### src/rtl/fft16_input_sched.sv
// fft16_input_sched: collects 16-sample frames and presents them as radix-4 groups {g, g+4, g+8, g+12}.
// Define FFT_SCHED_PINGPONG_EN for a second bank so the next frame fills while the current one drains.
module fft16_input_sched #(
  parameter int N = 16
) (
  input  logic         clk,
  input  logic         rst_n,
  input  logic [N-1:0] in_data,
  input  logic         in_valid,
  output logic         in_ready,
  input  logic         out_ready,
  output logic         out_valid,
  output logic [N-1:0] out0,
  output logic [N-1:0] out1,
  output logic [N-1:0] out2,
  output logic [N-1:0] out3,
  output logic [1:0]   grp,
  output logic [4:0]   level,
  output logic         frame_done
);

  logic [N-1:0] bank [2][16];
  logic [3:0]   wcnt;
  logic [1:0]   g;
  logic         wb;
  logic         rb;
  logic [1:0]   full;
  logic         wr_en;
  logic         rd_en;
  logic         fill_done;
  logic         drain_done;

  assign in_ready   = ~full[wb];
  assign out_valid  = full[rb];
  assign wr_en      = in_valid & in_ready;
  assign rd_en      = out_valid & out_ready;
  assign fill_done  = wr_en & (wcnt == 4'd15);
  assign drain_done = rd_en & (g == 2'd3);
  assign level      = full[wb] ? 5'd16 : {1'b0, wcnt};

  // Storage is deliberately left unreset; the full flags guard every read.
  always_ff @(posedge clk) begin
    if (wr_en) begin
      bank[wb][wcnt] <= in_data;
    end
  end

  always_ff @(posedge clk) begin
    if (!rst_n) begin
      wcnt       <= 4'd0;
      g          <= 2'd0;
      wb         <= 1'b0;
      rb         <= 1'b0;
      full       <= 2'b00;
      frame_done <= 1'b0;
    end else begin
      frame_done <= drain_done;
      if (wr_en) begin
        wcnt <= wcnt + 4'd1;
      end
      if (rd_en) begin
        g <= g + 2'd1;
      end
      // Fill and drain completing together always touch different banks.
      if (drain_done) begin
        full[rb] <= 1'b0;
`ifdef FFT_SCHED_PINGPONG_EN
        rb <= ~rb;
`endif
      end
      if (fill_done) begin
        full[wb] <= 1'b1;
`ifdef FFT_SCHED_PINGPONG_EN
        wb <= ~wb;
`endif
      end
    end
  end

  always_comb begin
    out0 = '0;
    out1 = '0;
    out2 = '0;
    out3 = '0;
    grp  = 2'd0;
    if (out_valid) begin
      out0 = bank[rb][{2'b00, g}];
      out1 = bank[rb][{2'b01, g}];
      out2 = bank[rb][{2'b10, g}];
      out3 = bank[rb][{2'b11, g}];
      grp  = g;
    end
  end

endmodule

### config.mk
export PLATFORM = asap7
export DESIGN_NAME = fft16_input_sched
export DESIGN_NICKNAME = d
export VERILOG_FILES = /design/src/rtl/fft16_input_sched.sv
export SDC_FILE = /design/constraint.sdc
export NUM_CORES = 1
export LEC_CHECK = 0
export ABC_AREA = 1
export BUFFER_PORTS_ARGS = -buffer_cell BUFx2_ASAP7_75t_R
export CAP_MARGIN = 5
export CORE_MARGIN = 1
export CORE_UTILIZATION = 25
export CORNER = BC
export CTS_CLUSTER_DIAMETER = 8
export DETAILED_ROUTE_END_ITERATION = 12
export RECOVER_POWER = 25
export SETUP_SLACK_MARGIN = 10.0
export SYNTH_ARGS = -nofsm -noshare
export SYNTH_HDL_FRONTEND = slang
export SYNTH_SLANG_ARGS = --single-unit
export TNS_END_PERCENT = 100
### constraint.sdc
# times in ps, capacitances in fF
create_clock -name clk -period 445 [get_ports clk]
set_clock_uncertainty 10 [all_clocks]
set_input_delay 44.5 -clock clk [delete_from_list [all_inputs] [get_ports clk]]
set_output_delay 44.5 -clock clk [all_outputs]
set_load 0.5 [all_outputs]
==> results of run 1 <==
## what timing repair did
| item | 4_1_cts | 5_1_grt |
|---|---|---|
| setup buffers | 0 | 0 |
| hold buffers | 3 | 0 |
| endpoints found under the hold margin | 8 | 0 |
## cell type report
class / instances / area share
inverter: 271 / 0.04856
tap: 281 / 0.03320
sequential: 264 / 0.3119
multi-input combinational: 1144 / 0.5258
timing repair buffer: 126 / 0.04182
clock buffer: 28 / 0.03267
clock inverter: 8 / 0.006084
## metrics by stage
stage,total power [mW],setup WS [ps],utilization,cell area (µm²)
2_1_floorplan,1.347,242.6,-,232.2
3_5_place_dp,1.372,141.4,0.2584,237.6
4_1_cts,2.270,80.32,0.2690,247.4
6_report,2.261,53.45,0.2685,246.8
5_1_grt,2.310,42.79,0.2685,246.8
3_3_place_gp,1.367,145.6,0.2584,237.6
## metal layers
layer	global-route usage	vias up
M7	0	-
M6	0	0
M5	0.008411	0
M4	0.01138	83
M3	0.1395	665
M2	0.1458	8558
M1	-	5758
## power breakdown
part | switching [mW] | total (mW) | internal, mW
Sequential | 0.0206 | 1.04 | 1.01
Combinational | 0.222 | 0.306 | 0.0840
Clock | 0.391 | 0.920 | 0.529
## sequential cells by signal, indices dropped and copies added, names as in the netlist
name / count
bank: 256
full: 1
wcnt: 4
g: 2
frame_done: 1
## worst max-delay path: cells and delay by family, from the launching register on
kind                   cells  cell delay [ps]
AND/OR/NAND/NOR            3              205
AO/OA/AOI/OAI              1               13
flip-flops                 1               60
buffers and inverters      2               72
## how the worst min path moves through the flow
stage                     cells after the start  slack (ps)            to
after floorplan                               3          31  bank[0][224]
after global placement                        3          32  bank[0][224]
after detailed placement                      3          32  bank[0][236]
after CTS                                     4         0.5          g[0]
after global routing                          4         0.7       wcnt[2]
final                                         4           2          g[0]
## placed cells by master (no fill, tap or decap), drive strengths merged, types with 3 or more instances in the layout
master	netlist	layout
BUF	169	154
NAND2	465	465
NOR2	56	56
OAI21	163	163
CKINVDC	0	3
DFFHQN	264	264
AOI21	83	83
AOI22	64	64
INV	271	276
AO21	65	65
NAND3	242	242
## kinds of logic (layout without fill, tap and decap cells)
family | Yosys count | after routing | synth area share
compound gates | 377 | 377 | 0.1891
buf+inv | 440 | 433 | 0.1100
flops | 264 | 264 | 0.3315
simple gates | 767 | 767 | 0.3695
==> reports/qor.csv, run 1 <==
metric,value,unit
outcome,"finished, final reports clean",
Synth Instances,1848,
worst-path fanout max,35,
Num CTS Buffers,20,
hold slack,1.968,ps
synth cell count leaders,"NAND2x1 (455), INVx1 (266), DFFHQNx1 (264)",
Layout fillers,4047,
Leak,156.7,nW
largest area contributor in the netlist,DFFHQNx1,
# H-tree levels,1,
syn_nets,1868,
port buffer count,93,
Die Y,32.48,µm
M3 wire length,2908,µm
CTS tree,done,
Tmin final,391.6,ps
area of the multi-input gates,129.8,µm²
Min-Delay Path Class,primary input to flop,
chip width,32.48,µm
Mapped Area,232.2,µm²
max_cap viols,0,
Crit path arrival time,437,ps
slowest cell delay on critical path,119,ps
Post-DP HPWL,3552,µm
Initial Util,0.2526,
number of antenna diodes,0,
slowest stage cell on the critical path,NAND2x1,
Die ar.,1055,µm²
first-pass GRT wire length,8278,µm
Post-synth top flop,DFFHQNx1,
crit end category,flop,
Clock Pin Slew Worst Setup and Hold Paths,11,ps
number of nets in the layout,1847,
"Slew Viols, Final",0,
cells along the critical path,INVx1 > NOR2x1 > NAND2x1 > BUFx6f > OAI21x1 > NAND2x1,
RSZ-0062 raised after global routing,false,
M2 WL,2211,µm
hold_sp,out_ready,
final period utilization,0.8799,
Rel. slew slack,0.1739,
Max VDD drop,4.020,mV
Worst Setup Path Type,flop to flop,
core box area,919.4,µm²
Crit. Startpoint,wcnt[1],
# DRC,0,
clock latency on the worst-skew pair,68,ps
most frequent CP cell,NAND2x1,
PD cells,9162,nW/µm²
IO Pins,94,
Sinks on Clock Net,264,
synthesis-to-finish area growth,6.278,%
layout cell share with drive strength beyond 1,0.1037,
Vias per Instance,7.099,
Slew @ Worst Pin,264.4,ps
Post-synth ARST share,0,
FMAX,2.554,GHz
share of the synthesized area in the top cell type,0.3315,
Synth Warn #,1,
Netlist cell types,23,
Final setup viols,0,
setup total negative slack,0,ps
GR Util All Layers,0.06347,
DR WL/cell,2.649,µm
1st-pass router iterations,4,
largest net degree at the start of global routing,71,
number of gates resized after CTS,0,
Root Buffer,BUFx8,
Synth area leaders,"DFFHQNx1 (33%), NAND2x1 (17%), NAND3x1 (17%)",
post-layout instance count excluding filler cells,2122,
Critical R2R Capture,bank[0][44],
standard-cell row count,112,
CP endpoint,bank[0][44],
Clock Tree Buf Depth,3,
"count leader, synth",NAND2x1,
global route total overflow,0,
crit path launch type,flop,
top sig layer,M5,
"Seq/Total Area, Yosys",0.3315,
final hold violations,0,
Required @ worst endpoint,490,ps
Initial DRC Count,238,
vias,15064,
vias in the first global route,13744,
worst reg2reg path depth,6,
Reg2Reg Setup Slack,53,ps
Reg area,76.98,µm²
RR Startpoint,wcnt[1],
Final ANT Viol Nets,0,
total placed cells including tap cells,2083,
global placer's final weighted congestion,0.5376,
final wirelength,5622,µm
synthesized flop and latch total,264,
Avg Inst Size Synth,0.1257,µm²
DR WL M4,392,µm
Note: power is estimated with default switching activity, not from simulation.
==> inputs of run 2 (changes only) <==
--- a/config.mk
+++ b/config.mk
@@ -8,6 +8,7 @@
 export ABC_AREA = 1
 export BUFFER_PORTS_ARGS = -buffer_cell BUFx2_ASAP7_75t_R
 export CAP_MARGIN = 5
+export CORE_ASPECT_RATIO = 0.6
 export CORE_MARGIN = 1
 export CORE_UTILIZATION = 25
 export CORNER = BC
==> run 2 against run 1 <==
Against the previous run:
- critical path type unchanged
- highest routed layer unchanged
- sequential share of layout area rose by 0.34 points
- register-to-register slack gained 8 ps
- die area increased by 0.38%
- core utilization down 0.40 points
- global-route usage barely moved
==> reports/qor.csv, run 2 (synthesized netlist as in run 1, its figures left out) <==
metric,value,unit
outcome,"finished, final reports clean",
Slew @ Worst Pin,287.2,ps
core box area,923.4,µm²
Max VDD drop,4.728,mV
Tmin final,384.0,ps
Sinks on Clock Net,264,
# DRC,0,
Clock Pin Slew Worst Setup and Hold Paths,18,ps
most frequent CP cell,NAND2x1,
crit end category,flop,
M2 WL,2321,µm
PD cells,8792,nW/µm²
Num CTS Buffers,17,
Post-DP HPWL,3741,µm
"Worst Setup Slack, final",60.97,ps
Clock Tree Buf Depth,3,
Final setup viols,0,
Initial Util,0.2515,
Largest regs,"bank x256, wcnt x4, g x2",
Final Instance Area,244.3,µm²
number of nets in the layout,1852,
# H-tree levels,1,
1st-pass router iterations,4,
largest net degree at the start of global routing,72,
Reg power frac,0.481,
Root Buffer,BUFx8,
Reg with most FFs,bank,
number of antenna diodes,0,
Net Sw Power,0.6250,mW
cells along the critical path,INVx1 > NOR2x2 > NAND2x1 > BUFx2 > OAI21x1 > NAND2x1,
first-pass GRT wire length,8268,µm
final hold violations,0,
final period utilization,0.8630,
Logic pwr share,0.145,
slowest cell delay on critical path,85,ps
global placer's final weighted congestion,0.5474,
DR WL/cell,2.737,µm
vias in the first global route,13983,
IO Pins,94,
total power,2.148,mW
chip width,41.35,µm
clock latency on the worst-skew pair,69,ps
total placed cells including tap cells,2025,
Initial DRC Count,231,
most frequent cells in the layout,"NAND2x1 (457), INVx1 (264), DFFHQNx1 (262)",
Largest register FFs,256,
slowest stage cell on the critical path,NAND2x1,
Die ar.,1059,µm²
pre-CTS WS,131.4,ps
setup total negative slack,0,ps
RSZ-0062 raised after global routing,false,
port buffer count,93,
"commonest non-fill, non-tap cell in the layout",NAND2x1,
global route total overflow,0,
post-layout instance count excluding filler cells,2061,
Sw Ratio,0.2910,
worst-path fanout max,29,
M3 wire length,2724,µm
clock power share,0.373,
Min-Delay Path Class,primary input to flop,
final wirelength,5641,µm
"Slew Viols, Final",0,
number of gates resized after CTS,0,
Rel. slew slack,0.1024,
Die Y,25.61,µm
Leak,156.6,nW
CTS tree,done,
standard-cell row count,87,
Crit path arrival time,429,ps
crit path launch type,flop,
layout cell share with drive strength beyond 1,0.1063,
max_cap viols,0,
Post-DP Area,236.5,µm²
Internal Pwr Total,1.523,mW
Vias per Instance,7.409,
Required @ worst endpoint,490,ps
Final ANT Viol Nets,0,
DR WL M4,466,µm
GR Util All Layers,0.06317,
vias,15270,
Worst Setup Path Type,flop to flop,
FMAX,2.604,GHz
synthesis-to-finish area growth,5.179,%
==> run 2: through the flow <==
| step | utilization | hold slack (ps) |
|---|---|---|
| floorplan | - | 30.85 |
| global placement | 0.2561 | 31.46 |
| detailed placement | 0.2561 | 31.89 |
| CTS | 0.2650 | 1.444 |
| global route | 0.2645 | 4.420 |
| finish | 0.2645 | 6.265 |
==> run 2: timing repair <==
action                                 CTS  global route
endpoints found under the hold margin    8             0
hold buffers                             6             0
setup buffers                            0             0
==> run 2: routing by layer <==
layer	vias up	share of wire	track usage
M5	0	0.023	0.008848
M1	5765	-	-
M3	722	0.48	0.1281
M2	8666	0.41	0.1534
M4	117	0.083	0.01494
M7	-	0	0
M6	0	0	0
==> run 2: path summary, 6_finish.rpt <==
kind                                    from           end  slack [ps]  depth (start not counted)
worst min register to register  bank[0][238]  bank[0][238]          32                          3
worst min-delay path               out_ready          g[1]           6                          4
worst max-delay path                 wcnt[0]  bank[0][149]          61                          6
worst max register to register       wcnt[0]  bank[0][149]          61                          6
==> run 2: power by group through the flow <==
stage / registers, mW / clock network, mW / logic [mW]
after floorplan: 1.06 / 0 / 0.286
after global placement: 1.06 / 0 / 0.307
after detailed placement: 1.07 / 0 / 0.312
after CTS: 1.04 / 0.809 / 0.314
after global routing: 1.04 / 0.832 / 0.328
final: 1.03 / 0.802 / 0.312
==> run 2: cell type report <==
class | count | area (µm²)
Fill cell | 3879 | 679.2
Clock buffer | 23 | 6.386
Multi-Input combinational cell | 1144 | 129.8
Inverter | 271 | 11.98
Sequential cell | 264 | 77.01
Timing Repair Buffer | 134 | 11.28
Clock inverter | 7 | 1.414
Tap cell | 218 | 6.357
==> run 2: critical path, delay by kind of cell (launching register included) <==
kind	cells	cell delay, ps
AND/OR/NAND/NOR	3	143
buffers and inverters	2	109
AO/OA/AOI/OAI	1	16
flip-flops	1	65
==> inputs of run 3 (changes only) <==
--- a/config.mk
+++ b/config.mk
@@ -5,7 +5,6 @@
 export SDC_FILE = /design/constraint.sdc
 export NUM_CORES = 1
 export LEC_CHECK = 0
-export ABC_AREA = 1
 export BUFFER_PORTS_ARGS = -buffer_cell BUFx2_ASAP7_75t_R
 export CAP_MARGIN = 5
 export CORE_ASPECT_RATIO = 0.6
==> run 3 against run 2 <==
Against the previous run:
- global-route usage shrank 0.20 points
- highest routed layer unchanged
- combinational power grew 9.0%
- sequential share of layout area grew 9.0 points
- register-to-register slack gained 90 ps
- setup slack lost 4.9 ps
==> reports/qor.csv, run 3 <==
metric,value,unit
Post-synth top flop,DFFHQNx1,
Clock Pin Slew Worst Setup and Hold Paths,17,ps
clock latency on the worst-skew pair,65,ps
Internal Pwr Total,1.618,mW
max_cap viols,0,
Initial Util,0.2517,
Root Buffer,BUFx8,
GR Util All Layers,0.06118,
Logic pwr share,0.157,
Sw Ratio,0.2521,
synthesized flop and latch total,264,
chip width,36.83,µm
most frequent cells in the layout,"NAND2x1 (295), DFFHQNx1 (263), OA21x2 (224)",
Synth Warn #,1,
final wirelength,4396,µm
Clock Tree Buf Depth,3,
share of the synthesized area in the top cell type,0.4231,
setup total negative slack,0,ps
Post-DP HPWL,2923,µm
"Seq/Total Area, Yosys",0.4231,
Synth area leaders,"DFFHQNx1 (42%), NAND2x1 (14%), OA21x2 (13%)",
Mapped Area,181.9,µm²
clock power share,0.303,
number of nets in the layout,1452,
"Slew Viols, Final",0,
Sinks on Clock Net,264,
PD cells,11390,nW/µm²
Worst Setup Path Type,flop to primary output,
Layout fillers,3054,
Num CTS Buffers,15,
crit end category,primary output,
"count leader, synth",NAND2x1,
DR WL/cell,2.697,µm
RSZ-0062 raised after global routing,false,
IO Pins,94,
Final ANT Viol Nets,0,
global placer's final weighted congestion,0.5371,
Vias per Instance,7.502,
global route total overflow,0,
standard-cell row count,77,
first-pass GRT wire length,6437,µm
Max VDD drop,3.525,mV
largest area contributor in the netlist,DFFHQNx1,
Post-synth ARST share,0,
1st-pass router iterations,4,
vias in the first global route,10632,
crit path launch type,flop,
Avg Inst Size Synth,0.1272,µm²
layout cell share with drive strength beyond 1,0.3904,
Die Y,22.90,µm
synthesis-to-finish area growth,4.359,%
Reg with most FFs,bank,
FMAX,2.571,GHz
worst-path fanout max,37,
CTS tree,done,
Initial DRC Count,214,
Largest regs,"bank x256, wcnt x4, g x2",
Reg power frac,0.539,
synth cell count leaders,"NAND2x1 (295), DFFHQNx1 (264), OA21x2 (224)",
# H-tree levels,1,
core box area,723.0,µm²
area of the multi-input gates,85.67,µm²
final hold violations,0,
Slew @ Worst Pin,224.0,ps
"commonest non-fill, non-tap cell in the layout",NAND2x1,
Reg area,77.01,µm²
final period utilization,0.8740,
syn_nets,1450,
vias,12229,
Die ar.,843.2,µm²
Min-Delay Path Class,primary input to flop,
number of antenna diodes,0,
Rel. slew slack,0.3000,
Leak,129.2,nW
Tmin final,388.9,ps
final core utilization,0.2626,
Largest register FFs,256,
Final setup viols,0,
Netlist cell types,26,
Crit path arrival time,334,ps
port buffer count,93,
outcome,"finished, final reports clean",
Net Sw Power,0.5453,mW
# DRC,0,
Synth Instances,1430,
largest net degree at the start of global routing,68,
total power,2.163,mW
Required @ worst endpoint,391,ps
## run 3: critical path: stages (launching register included)
cell      delay [ps]
DFFHQNx1          40
INVx1             55
BUFx2             66
OA211x2           57
OA21x2            19
BUFx2             14
## run 3: path summary, 6_finish.rpt
kind / cells after the start / slack, ps / end / start
worst max-delay path: 5 / 56 / out3[10] / g[1]
worst min-delay path: 2 / 3 / bank[0][56] / in_data[8]
worst max register to register: 4 / 151 / bank[0][204] / full[0]
worst min register to register: 2 / 35 / bank[0][45] / bank[0][45]
## run 3: power by group through the flow
stage	sequential (mW)	clock (mW)	combinational, mW
after floorplan	1.19	0	0.314
after global placement	1.20	0	0.336
after detailed placement	1.20	0	0.338
after CTS	1.17	0.664	0.341
after global routing	1.17	0.689	0.359
final	1.17	0.656	0.340
## run 3: timing repair
action / CTS / global route
resized for setup: 0 / 0
hold buffers: 4 / 0
setup endpoints to repair: 0 / 0
hold endpoints to repair: 8 / 0
setup buffers: 0 / 0
## run 3: cell families (layout without fill, tap and decap cells)
kind of cell           count (synthesis)  after routing  share of synthesized area
DFF                                  264            264                     0.4231
buffers and inverters                283            290                     0.1034
and+or+nand+nor                      432            432                     0.2134
AOI/OAI and AO/OA                    451            451                     0.2601
## run 3: per-stage QoR
step / hold slack [ps] / instances / cell area, µm² / worst slack [ps]
after floorplan: 33.36 / 1430 / 181.9 / 241.6
after global routing: 2.173 / 1630 / 189.9 / 46.42
final: 2.970 / 1630 / 189.9 / 56.08
after detailed placement: 34.36 / 1604 / 184.2 / 151.3
after global placement: 34.23 / 1604 / 184.2 / 158.1
after CTS: 1.445 / 1630 / 190.4 / 80.67
## run 3: area by class of cell
type,instances,share of cell area
Multi-Input combinational cell,883,0.4512
Inverter,153,0.03540
Clock inverter,3,0.004147
Timing Repair Buffer,115,0.04669
Clock buffer,19,0.02734
Tap cell,193,0.02964
Sequential cell,264,0.4056
## run 3: metal layers
layer  routed length, µm  GRT usage  part of all wire  vias to the layer above
M1                     -          -                 -                     4675
M2                  1986     0.1606              0.45                     6872
M3                  1916     0.1117              0.44                      596
M4                   418    0.01978             0.095                       86
M5                    74   0.007245             0.017                        0
M6                     0          0                 0                        0
M7                     0          0                 0                        -
